<file path="config.mk">
export PLATFORM = ihp-sg13g2
export DESIGN_NAME = param_fir_filter
export DESIGN_NICKNAME = d
export VERILOG_FILES = /design/src/rtl/param_fir_filter.sv
export SDC_FILE = /design/constraint.sdc
export NUM_CORES = 1
export LEC_CHECK = 0
export BUFFER_PORTS_ARGS = -buffer_cell sg13g2_buf_2
export CAP_MARGIN = 20
export CORE_MARGIN = 30
export CORE_UTILIZATION = 47
export CTS_CLUSTER_SIZE = 6
export DETAILED_ROUTE_END_ITERATION = 16
export SLEW_MARGIN = 15
export SYNTH_ARGS = -nofsm -noshare
export SYNTH_HDL_FRONTEND = slang
export SYNTH_SLANG_ARGS = --single-unit
</file>
<file path="constraint.sdc">
create_clock -name clk -period 6.7 [get_ports clk]
set_clock_uncertainty 0.1 [all_clocks]
set_input_delay 0.67 -clock clk [delete_from_list [all_inputs] [get_ports clk]]
set_output_delay 0.67 -clock clk [all_outputs]
set_load 0.01 [all_outputs]
</file>
<file path="src/rtl/param_fir_filter.sv">
// param_fir_filter: TAPS-deep time-multiplexed FIR filter with one MAC per clock.
// Signed fixed-point coefficients, saturate or wrap on overflow, and a
// block_done pulse every BLOCK_LEN results.
//
// Handshake: data_ready / load_coeff act as "valid" and !modwait acts as
// "ready". A request is taken only on a clock edge where modwait is low.
// Requests made while modwait is high are dropped (not queued, not flagged).
// If data_ready and load_coeff are both high on an accepting edge,
// data_ready wins and the coefficient write is discarded.
module param_fir_filter #(
  parameter int DATA_W    = 16,
  parameter int TAPS      = 4,
  parameter int FRAC_BITS = 14,
  parameter int BLOCK_LEN = 1000,
  parameter int SAT_MODE  = 1
) (
  input  logic                     clk,
  input  logic                     n_rst,
  input  logic signed [DATA_W-1:0] sample_data,
  input  logic signed [DATA_W-1:0] fir_coefficient,
  input  logic                     load_coeff,
  input  logic                     data_ready,
  output logic                     modwait,
  output logic signed [DATA_W-1:0] fir_out,
  output logic                     err,
  output logic                     block_done,
  output logic [1:0]               dbg_state
);

  localparam int TW = $clog2(TAPS);
  localparam int AW = 2 * DATA_W + TW;
  localparam int CW = $clog2(BLOCK_LEN + 1);
  localparam logic [TW-1:0] LAST_TAP = TW'(TAPS - 1);
  localparam logic [CW-1:0] LAST_CNT = CW'(BLOCK_LEN - 1);
  localparam logic signed [AW-1:0] MAX_V =
    {{(AW - DATA_W + 1){1'b0}}, {(DATA_W - 1){1'b1}}};
  localparam logic signed [AW-1:0] MIN_V = ~MAX_V;

  typedef enum logic [1:0] {
    S_IDLE = 2'd0,
    S_LOAD = 2'd1,
    S_MAC  = 2'd2,
    S_OUT  = 2'd3
  } state_e;

  state_e state_q, state_d;

  logic signed [DATA_W-1:0]   coeff_q [TAPS];
  logic signed [DATA_W-1:0]   x_q     [TAPS];
  logic        [TW-1:0]       load_idx_q;
  logic        [TW-1:0]       tap_q;
  logic signed [AW-1:0]       acc_q;
  logic        [CW-1:0]       cnt_q;
  logic signed [DATA_W-1:0]   fir_out_q;
  logic                       err_q;
  logic                       block_done_q;

  logic signed [2*DATA_W-1:0] x_ext, c_ext, prod;
  logic signed [AW-1:0]       shifted;
  logic signed [DATA_W-1:0]   res_d;
  logic                       ovf_d;

  // Full-precision product of the current tap; operands sign-extended first.
  always_comb begin
    x_ext = {{DATA_W{x_q[tap_q][DATA_W-1]}}, x_q[tap_q]};
    c_ext = {{DATA_W{coeff_q[tap_q][DATA_W-1]}}, coeff_q[tap_q]};
    prod  = x_ext * c_ext;
  end

  // Rescale the accumulator and apply overflow handling.
  always_comb begin
    shifted = acc_q >>> FRAC_BITS;
    ovf_d   = (shifted > MAX_V) || (shifted < MIN_V);
    res_d   = shifted[DATA_W-1:0];
    if (SAT_MODE != 0) begin
      if (shifted > MAX_V) res_d = {1'b0, {(DATA_W - 1){1'b1}}};
      else if (shifted < MIN_V) res_d = {1'b1, {(DATA_W - 1){1'b0}}};
    end
  end

  // FSM state register.
  always_ff @(posedge clk or negedge n_rst) begin
    if (!n_rst) state_q <= S_IDLE;
    else        state_q <= state_d;
  end

  // FSM next-state logic.
  always_comb begin
    state_d = state_q;
    case (state_q)
      S_IDLE: begin
        if (data_ready)      state_d = S_MAC;
        else if (load_coeff) state_d = S_LOAD;
      end
      S_LOAD:  state_d = S_IDLE;
      S_MAC:   if (tap_q == LAST_TAP) state_d = S_OUT;
      S_OUT:   state_d = S_IDLE;
      default: state_d = S_IDLE;
    endcase
  end

  // FSM outputs, decoded straight from the state register.
  always_comb begin
    modwait   = (state_q != S_IDLE);
    dbg_state = state_q;
  end

  // Datapath: coefficient file, delay line, MAC, result and block counter.
  always_ff @(posedge clk or negedge n_rst) begin
    if (!n_rst) begin
      for (int i = 0; i < TAPS; i++) begin
        coeff_q[i] <= '0;
        x_q[i]     <= '0;
      end
      load_idx_q   <= '0;
      tap_q        <= '0;
      acc_q        <= '0;
      cnt_q        <= '0;
      fir_out_q    <= '0;
      err_q        <= 1'b0;
      block_done_q <= 1'b0;
    end else begin
      block_done_q <= 1'b0;
      case (state_q)
        S_IDLE: begin
          if (data_ready) begin
            for (int i = TAPS - 1; i > 0; i--) x_q[i] <= x_q[i-1];
            x_q[0] <= sample_data;
            acc_q  <= '0;
            tap_q  <= '0;
          end else if (load_coeff) begin
            coeff_q[load_idx_q] <= fir_coefficient;
            load_idx_q <= (load_idx_q == LAST_TAP) ? '0 : load_idx_q + 1'b1;
          end
        end
        S_MAC: begin
          acc_q <= acc_q + $signed({{TW{prod[2*DATA_W-1]}}, prod});
          tap_q <= (tap_q == LAST_TAP) ? '0 : tap_q + 1'b1;
        end
        S_OUT: begin
          fir_out_q <= res_d;
          err_q     <= ovf_d;
          if (cnt_q == LAST_CNT) begin
            cnt_q        <= '0;
            block_done_q <= 1'b1;
          end else begin
            cnt_q <= cnt_q + 1'b1;
          end
        end
        default: ;
      endcase
    end
  end

  assign fir_out    = fir_out_q;
  assign err        = err_q;
  assign block_done = block_done_q;

endmodule
</file>
==> impl_summary.txt, run 1 <==
----------------------------------------------------
[Logic synthesis]
  Share of the synthesized area in the top cell type ... 22.3%
  Number of cells produced by synthesis ... 3,348
  Cell Area, Synth ... 43,100 sq um
  Post-synthesis area per instance ... 12.9 sq um
  Largest cells by area after synthesis ... dfrbpq_1, xnor2_1, nand2_1
  Most frequent cell after synthesis ... nand2_1
  Number of register bits inferred by synthesis ... 196
  Count of distinct cell types in the synthesized netlist ... 36
  Top cells by count, synth ... nand2_1, xnor2_1, o21ai_1, nor2_1, buf_1
  Sequential-to-total area share from yosys stat ... 22.3%
  Number of nets in the synthesized netlist ... 3,384
  Number of warning messages in the yosys log ... 1
  Commonest register cell after synthesis ... dfrbpq_1
  Largest area contributor in the synthesized netlist ... dfrbpq_1

[CTS]
  Clock insertion delay at the later pin of the skew report ... 0.30 ns
  Count of H-tree levels built during CTS ... 5
  Setup fix buffers added after clock tree synthesis ... 0
  Post-CTS Hold Buffers ... 0
  Number of clock buffers inserted by TritonCTS ... 49
  Number of clock sinks seen by CTS ... 196
  Clock edge transition at the registers on the reported setup and hold paths ... 0.02 ns
  Cell chosen for the clock root ... buf_16
  Post-cts resize count ... 0
  Maximum buffer depth of the clock tree ... 3
  Clock tree from TritonCTS ... done

[Floorplan]
  X dimension of the die ... 363 um
  Number of rows in the core area ... 80
  Initial Util ... 47.2%
  Core Footprint ... 91,400 sq um
  Full die area ... 132,000 sq um
  Num tapcells ... 0
  Number of placed I/O pins ... 57
  Die H ... 363 um

[Placement]
  Placed wire-length estimate ... 71.7 mm
  Cell Area, Placed ... 42,300 sq um
  Port Buffers ... 56
  Final Wtd Congestion ... 0.489

[Global route]
  Pin count of the biggest net entering global routing ... 17
  GRT Overall Usage ... 8.51%
  Vias in the first global route ... 21,239
  GRT Residual Overflow ... 0
  First-pass GRT wire length ... 138 mm
  Number of antenna violations at the first check in global routing ... 0

[Timing]
  FMAX ... 169 MHz
  Remaining max-slew budget at the tightest pin ... 81.3%
  Number of max-fanout violations in the final report ... 1
  Count of pins over their slew limit ... 0
  Actual transition at the worst max-transition pin ... 0.470 ns
  Share of the clock period used by the worst path ... 88.1%
  Setup total negative slack ... 0 ns
  Unrepaired setup endpoints after global routing ... false
  Clock period minus worst slack ... 5.90 ns
  Final hold violation count ... 0
  Number of setup violations in the final report ... 0

[Worst setup path]
  Data required time at the worst endpoint ... 6.78 ns
  Kind of critical path ... flip-flop to flip-flop
  Worst EP arrival ... 5.99 ns
  Crit-path slowest cell ... mux4_1
  Crit path top cell by count ... o21ai_1
  Startpoint kind of the worst setup timing path ... flip-flop
  Gate family responsible for the most delay along the worst path ... compound AO/OA/AOI/OAI gates
  Largest stage delay on the critical path ... 0.41 ns
  Highest net fanout along the worst path ... 8
  Critical Path Sink Type ... flip-flop
  Crit path buf inv count ... 4

[Cells and area]
  Antenna diodes ... 0
  Design area ... 44,500 sq um
  Relative area change from synthesis to final layout ... 3.23%
  Ratio of cells with drive above 1 in the final layout ... 3.71%
  Post-layout nets ... 3,401

[Detailed routing]
  DRC violation total after the first TritonRoute iteration ... 1,462
  Metal3 wire length ... 35.0 mm
  Length of routed wiring on Metal2 ... 48.3 mm
  Final routed wirelength across all metal layers ... 88.5 mm
  Average wire per standard cell ... 26.3 um
  First-pass iteration count of the detailed router ... 7
  Number of vias in the routed layout ... 22,226
  Metal4 wire length ... 5.00 mm
  Remaining design rule violation count ... 0
  Via-to-Cell Ratio ... 6.60
  Remaining number of nets flagged by the antenna check after routing ... 0

[Outcome]
  Failing checks ... fanout limit
  Outcome ... finished with violations

[Run]
  Number of max-cap violations ... 0

[Worst hold path]
  Hold crit path type ... flip-flop to flip-flop

----------------------------------------------------
## cell type report
class                   count  area, sq um
flip-flops and latches    196         9600
clock inverters             4         21.8
clock buffers              49         2220
fillers                  5466        46900
inverters                  93          506
multi-input cells        2724        29900
repair buffers            301         2300
## per-stage QoR
step           hold WS, ns  worst slack (ns)  std cells  utilization, %
3_5_place_dp         0.172             0.761       3314            46.2
3_3_place_gp         0.172             0.874       3314            46.2
5_1_grt              0.195             0.212       3367            48.7
6_report             0.180             0.796       3367            48.7
2_1_floorplan        0.160              2.30       3348               -
4_1_cts              0.181             0.685       3367            48.7
## cells in the final DEF, fill, tap and decap left out
cell type	count
buf_16	49
nor2b_1	56
a21oi_2	7
a22oi_1	76
xor2_1	166
mux4_1	34
xnor2_1	449
nand3_1	69
or2_1	41
a21o_1	85
buf_2	63
o21ai_1	340
nand2_2	2
or3_1	17
a21oi_1	195
a221oi_1	32
nor2_1	263
nor3_1	25
and2_1	57
and3_1	18
nand2_1	510
or4_1	3
nor4_2	1
mux2_1	136
nor4_1	8
buf_1	238
a21o_2	1
nand4_1	38
dfrbpq_1	196
nand2b_1	73
nor3_2	2
nand3b_1	15
and4_1	5
inv_1	97
## tightest hold or removal path: cells and delay by family, from the launching register on
| kind | cells | cell delay (ns) |
|---|---|---|
| AOI/OAI and AO/OA | 1 | 0.04 |
| DFF | 1 | 0.17 |
| and+or+nand+nor | 1 | 0.04 |
## cell families (layout without fill, tap and decap cells)
family	Yosys count	in the layout	synth area share, %
and+or+nand+nor	1203	1203	22.8
AOI/OAI and AO/OA	736	736	17.0
xor gates and xnor gates	615	615	20.7
buffers and inverters	428	447	8.47
DFF	196	196	22.3
muxes	170	170	8.72
## final timing paths
path	startpoint	to	slack [ns]	depth (start not counted)
max in group asynchronous	n_rst	acc_q[31]	4.37	8
worst max register to register	tap_q[0]	acc_q[33]	0.80	31
worst max-delay path	tap_q[0]	acc_q[33]	0.80	31
worst min-delay path	fir_out[14]	fir_out[14]	0.18	2
worst min register to register	fir_out[14]	fir_out[14]	0.18	2
min in group asynchronous	n_rst	acc_q[4]	0.52	1
## per-layer routing
| layer | vias up | part of all wire, % | GRT usage (%) |
|---|---|---|---|
| Metal1 | 11321 | - | - |
| Metal2 | 10141 | 55 | 22.3 |
| Metal3 | 752 | 40 | 12.3 |
| Metal4 | 12 | 5.6 | 0.485 |
| Metal5 | - | 0.096 | 0 |
## sequential cells by signal, summed over array words and instances, names as in the netlist
| name | cells |
|---|---|
| load_idx_q | 2 |
| dbg_state | 2 |
| err | 1 |
| x_q | 64 |
| acc_q | 34 |
| cnt_q | 10 |
| fir_out | 16 |
| tap_q | 2 |
| block_done | 1 |
| coeff_q | 64 |
Power of run 1 is not shown: default switching activity piles up to over one toggle a cycle in this logic, so the estimate is an artifact.
==> run 2, diff against run 1 <==
==> constraint.sdc (replaced) <==
create_clock -name clk -period 6.15 [get_ports clk]
set_clock_uncertainty 0.1 [all_clocks]
set_input_delay 0.615 -clock clk [delete_from_list [all_inputs] [get_ports clk]]
set_output_delay 0.615 -clock clk [all_outputs]
set_load 0.01 [all_outputs]
==> run 2 against run 1 <==
  * The flow still finishes with violations (fanout limit)
  * Fmax grew 5.3%
  * Sequential share of layout area shrank 0.076 points
  * Setup slack lost 0.25 ns
  * Worst hold slack lost 0.0040 ns
  * Non-clock buffer count grew 21
  * Utilization grew 0.18 points
  * Via count grew 0.41%
  * Design area grew 0.37%
  * Highest routed layer unchanged
  * Cell count grew 0.62%
  * Wire length shrank 0.70%
  * First-iteration DRC count grew 3.8%
  * Register-to-register slack lost 0.25 ns
==> impl_summary.txt, run 2 (synthesis results as in run 1) <==
----------------------------------------------------
[Timing]
  Share of the clock period used by the worst path ... 91.2%
  Final hold violation count ... 0
  Number of max-fanout violations in the final report ... 1
  Setup total negative slack ... 0 ns
  Count of pins over their slew limit ... 0
  Clock period minus worst slack ... 5.61 ns
  Number of setup violations in the final report ... 0
  Actual transition at the worst max-transition pin ... 0.496 ns
  PnR worst setup slack ... 0.544 ns
  FMAX ... 178 MHz
  Unrepaired setup endpoints after global routing ... false
  Remaining max-slew budget at the tightest pin ... 80.2%

[CTS]
  Count of H-tree levels built during CTS ... 5
  Number of clock sinks seen by CTS ... 196
  Maximum buffer depth of the clock tree ... 3
  Clock tree from TritonCTS ... done
  Clock edge transition at the registers on the reported setup and hold paths ... 0.02 ns
  Number of clock buffers inserted by TritonCTS ... 49
  Clock insertion delay at the later pin of the skew report ... 0.31 ns
  Cell chosen for the clock root ... buf_16

[Cells and area]
  Relative area change from synthesis to final layout ... 3.62%
  Ratio of cells with drive above 1 in the final layout ... 3.81%
  Count of filler cells inserted in the layout ... 5,431
  Post-layout nets ... 3,422
  Antenna diodes ... 0
  Sequential cell area ... 9600 sq um
  Multi-input gate area ... 29,900 sq um
  Biggest registers after layout ... coeff_q (64), x_q (64), acc_q (34)
  Most frequent cells in the layout ... nand2_1, xnor2_1, o21ai_1
  Fin cells ... 3,388
  Leading cell type in the layout, fill and taps excluded ... nand2_1

[Placement]
  Port Buffers ... 56
  Setup slack after placement ... 0.252 ns
  Final Wtd Congestion ... 0.475
  Placed cells ... 3,324
  Placed wire-length estimate ... 71.9 mm

[Floorplan]
  Number of rows in the core area ... 80
  Initial Util ... 47.2%
  Die H ... 363 um
  Num tapcells ... 0
  Number of placed I/O pins ... 57
  Full die area ... 132,000 sq um
  X dimension of the die ... 363 um
  Core Footprint ... 91,400 sq um

[Outcome]
  Outcome ... finished with violations
  Failing checks ... fanout limit

[Global route]
  Pin count of the biggest net entering global routing ... 17
  GRT Overall Usage ... 8.51%
  GRT Residual Overflow ... 0
  First-pass GRT wire length ... 138 mm
  Vias in the first global route ... 21,352
  Number of antenna violations at the first check in global routing ... 0

[Detailed routing]
  Average wire per standard cell ... 25.9 um
  DRC violation total after the first TritonRoute iteration ... 1,517
  Remaining number of nets flagged by the antenna check after routing ... 0
  Remaining design rule violation count ... 0
  First-pass iteration count of the detailed router ... 5
  Via-to-Cell Ratio ... 6.59
  Number of vias in the routed layout ... 22,318
  Final routed wirelength across all metal layers ... 87.9 mm

[Worst setup path]
  Kind of critical path ... flip-flop to flip-flop
  Data required time at the worst endpoint ... 6.23 ns
  Crit-path slowest cell ... mux4_1
  Highest net fanout along the worst path ... 8
  Critical Path Sink Type ... flip-flop
  Startpoint kind of the worst setup timing path ... flip-flop
  Worst EP arrival ... 5.68 ns
  Largest stage delay on the critical path ... 0.33 ns

[Run]
  Number of max-cap violations ... 0

[Worst hold path]
  Hold crit path type ... flip-flop to flip-flop

----------------------------------------------------
-- run 2: path summary, 6_finish.rpt --
kind                                from           to  slack, ns  depth (start not counted)
worst min register to register  cnt_q[2]     cnt_q[2]       0.18                          1
worst max-delay path            tap_q[0]    acc_q[33]       0.54                         32
min in group asynchronous          n_rst  coeff_q[27]       0.45                          1
worst min-delay path            cnt_q[2]     cnt_q[2]       0.18                          1
worst max register to register  tap_q[0]    acc_q[33]       0.54                         32
max in group asynchronous          n_rst    acc_q[32]       4.03                          7
-- run 2: cell type report --
| type | instances | area share (%) |
|---|---|---|
| clock buffers | 49 | 4.97 |
| clock inverters | 4 | 0.0487 |
| inverters | 93 | 1.13 |
| repair buffers | 322 | 5.51 |
| flip-flops and latches | 196 | 21.5 |
| multi-input cells | 2724 | 66.9 |
-- run 2: repair_timing --
item / 4_1_cts / 5_1_grt
setup buffers: 0 / 11
endpoints found under the setup margin: 0 / 5
resized for setup: 0 / 4
hold buffers: 0 / 0
-- run 2: per-stage QoR --
step / hold slack (ns) / area, sq um / util [%]
detailed placement: 0.176 / 42400 / 46.3
CTS: 0.179 / 44600 / 48.8
floorplan: 0.160 / 43100 / -
global placement: 0.172 / 42400 / 46.3
global route: 0.188 / 44700 / 48.9
finish: 0.176 / 44700 / 48.9
-- run 2: per-layer routing --
metal | track usage, % | vias up | routed length (um)
Metal1 | - | 11376 | -
Metal2 | 22.5 | 10164 | 48300
Metal4 | 0.415 | 2 | 5080
Metal3 | 12.2 | 776 | 34500
Metal5 | 0 | - | 30
-- run 2: worst max-delay path: cells and delay by family, from the launching register on --
kind                   cells  cell delay (ns)
AND/OR/NAND/NOR            9             1.26
multiplexers               1             0.33
XOR/XNOR                   7             1.18
flip-flops                 1             0.28
AO/OA/AOI/OAI             10             1.24
buffers and inverters      5             1.08
Power of run 2 is left out for the same reason.
==> run 3, diff against run 2 <==
==> constraint.sdc (replaced) <==
create_clock -name clk -period 6.15 [get_ports clk]
set_clock_uncertainty 0.1 [all_clocks]
set_input_delay 0.3075 -clock clk [delete_from_list [all_inputs] [get_ports clk]]
set_output_delay 0.3075 -clock clk [all_outputs]
set_load 0.01 [all_outputs]
==> run 3 against run 2 <==
  * The flow still finishes with violations (fanout limit)
  * Register-to-register slack barely moved
  * Cell count is 0.56% higher
  * Sequential cell count did not move
  * Worst hold slack got worse by 0.081 ns
  * Global-route usage hardly changed
  * Via count increased by 0.69%
  * Critical endpoint unchanged
  * Largest cell class unchanged
==> impl_summary.txt, run 3 (synthesis results as in run 1) <==
----------------------------------------------------
[Placement]
  Port Buffers ... 56
  Placed wire-length estimate ... 72.0 mm
  Placed cells ... 3,327
  Final Wtd Congestion ... 0.484

[Timing]
  Actual transition at the worst max-transition pin ... 0.501 ns
  Remaining max-slew budget at the tightest pin ... 80.0%
  FMAX ... 178 MHz
  Setup total negative slack ... 0 ns
  Clock period minus worst slack ... 5.61 ns
  Unrepaired setup endpoints after global routing ... false
  Number of setup violations in the final report ... 0
  Count of pins over their slew limit ... 0
  Final hold violation count ... 0
  Share of the clock period used by the worst path ... 91.3%
  Number of max-fanout violations in the final report ... 1

[Worst hold path]
  Endpoint of the worst hold path ... coeff_q[48]
  Hold crit path type ... input pin to flip-flop
  Instance count along the most critical hold path ... 3
  Start point of the worst min-delay path ... fir_coefficient[0]

[Detailed routing]
  DRC violation total after the first TritonRoute iteration ... 1,270
  First-pass iteration count of the detailed router ... 5
  Remaining number of nets flagged by the antenna check after routing ... 0
  Average wire per standard cell ... 25.9 um
  Final routed wirelength across all metal layers ... 88.3 mm
  Number of vias in the routed layout ... 22,472
  Via-to-Cell Ratio ... 6.60
  Remaining design rule violation count ... 0

[Floorplan]
  Full die area ... 132,000 sq um
  Number of rows in the core area ... 80
  Core Footprint ... 91,400 sq um
  X dimension of the die ... 363 um
  Die H ... 363 um
  Number of placed I/O pins ... 57
  Num tapcells ... 0
  Initial Util ... 47.2%

[CTS]
  Cell chosen for the clock root ... buf_16
  Clock edge transition at the registers on the reported setup and hold paths ... 0.02 ns
  Number of clock buffers inserted by TritonCTS ... 49
  Clock insertion delay at the later pin of the skew report ... 0.31 ns
  Count of H-tree levels built during CTS ... 5
  Number of clock sinks seen by CTS ... 196
  Clock tree from TritonCTS ... done
  Maximum buffer depth of the clock tree ... 3

[Worst setup path]
  Highest net fanout along the worst path ... 8
  Critical Path Sink Type ... flip-flop
  Worst EP arrival ... 5.69 ns
  Worst reg2reg path depth ... 31
  Terminus of the critical flop-to-flop path ... acc_q[33]
  Crit-path slowest cell ... mux4_1
  R2r setup slk ... 0.54 ns
  Data required time at the worst endpoint ... 6.23 ns
  Crit path buf inv count ... 4
  R2r startpoint ... tap_q[0]
  Startpoint kind of the worst setup timing path ... flip-flop
  Crit path top cell by count ... o21ai_1
  Largest stage delay on the critical path ... 0.35 ns
  Kind of critical path ... flip-flop to flip-flop
  Gate family responsible for the most delay along the worst path ... simple AND/OR/NAND/NOR gates

[Cells and area]
  Post-layout nets ... 3,441
  Multi-input gate area ... 29,900 sq um
  Relative area change from synthesis to final layout ... 4.27%
  Ratio of cells with drive above 1 in the final layout ... 3.79%
  Utilization of the core after routing ... 49.2%
  Leading cell type in the layout, fill and taps excluded ... nand2_1
  Sequential cell area ... 9600 sq um
  Count of filler cells inserted in the layout ... 5,429
  Most frequent cells in the layout ... nand2_1, xnor2_1, o21ai_1
  Biggest registers after layout ... coeff_q (64), x_q (64), acc_q (34)
  Fin cells ... 3,407
  Antenna diodes ... 0

[Global route]
  GRT Overall Usage ... 8.54%
  Number of antenna violations at the first check in global routing ... 0
  First-pass GRT wire length ... 139 mm
  GRT Residual Overflow ... 0
  Pin count of the biggest net entering global routing ... 17
  Vias in the first global route ... 21,372

[Run]
  Number of max-cap violations ... 0

[Outcome]
  Failing checks ... fanout limit
  Outcome ... finished with violations

----------------------------------------------------
==> run 3: cell count changes in the layout (fill, tap and decap cells not counted) <==
| cell | delta |
|---|---|
| buf_4 | -1 |
| dlygate4sd3_1 | +15 |
| buf_8 | +1 |
| buf_1 | +3 |
| buf_2 | +1 |
| dfrbpq_1 | +1 |
| dfrbpq_2 | -1 |
==> run 3: through the flow <==
step,area (sq um),hold WS (ns),worst slack (ns)
4_1_cts,44600,0.00144,0.241
3_3_place_gp,42400,0.170,0.399
2_1_floorplan,43100,0.160,1.75
6_report,45000,0.0948,0.535
5_1_grt,45000,0.00211,0.0664
3_5_place_dp,42400,0.174,0.272
==> run 3: what timing repair did <==
action	in CTS	in global routing
endpoints found under the setup margin	0	4
setup buffers	0	12
hold endpoints to repair	1	14
gates resized for setup	0	2
hold buffers	1	14
==> run 3: worst max path at each step <==
stage,startpoint,end,slack (ns),cells after the start
2_1_floorplan,tap_q[0],acc_q[33],1.75,34
3_3_place_gp,tap_q[0],acc_q[33],0.40,31
3_5_place_dp,tap_q[0],acc_q[33],0.27,31
4_1_cts,tap_q[0],acc_q[33],0.24,31
5_1_grt,tap_q[0],acc_q[33],0.07,33
6_report,tap_q[0],acc_q[33],0.54,31
==> run 3: routing by layer <==
layer   GRT usage (%)  part of all wire [%]  vias up  wire length, um
Metal1              -                     -    11420                -
Metal2           22.5                    55    10295            48400
Metal3           12.4                    40      747            35100
Metal4          0.290                   5.3       10             4690
Metal5              0                  0.11        -               99
==> run 3: cell type report <==
class	count	area share [%]
flip-flops and latches	196	21.3
clock buffers	49	4.94
multi-input cells	2724	66.4
repair buffers	341	6.11
inverters	93	1.13
clock inverters	4	0.0484
==> run 3: worst reg2reg max path: cells and delay by family (launching register included) <==
kind | cells | stage delay, ns
AO/OA/AOI/OAI | 11 | 1.49
multiplexers | 1 | 0.35
AND/OR/NAND/NOR | 10 | 1.56
flip-flops | 1 | 0.33
buffers and inverters | 4 | 0.83
XOR/XNOR | 5 | 0.80
Power of run 3 is left out for the same reason.
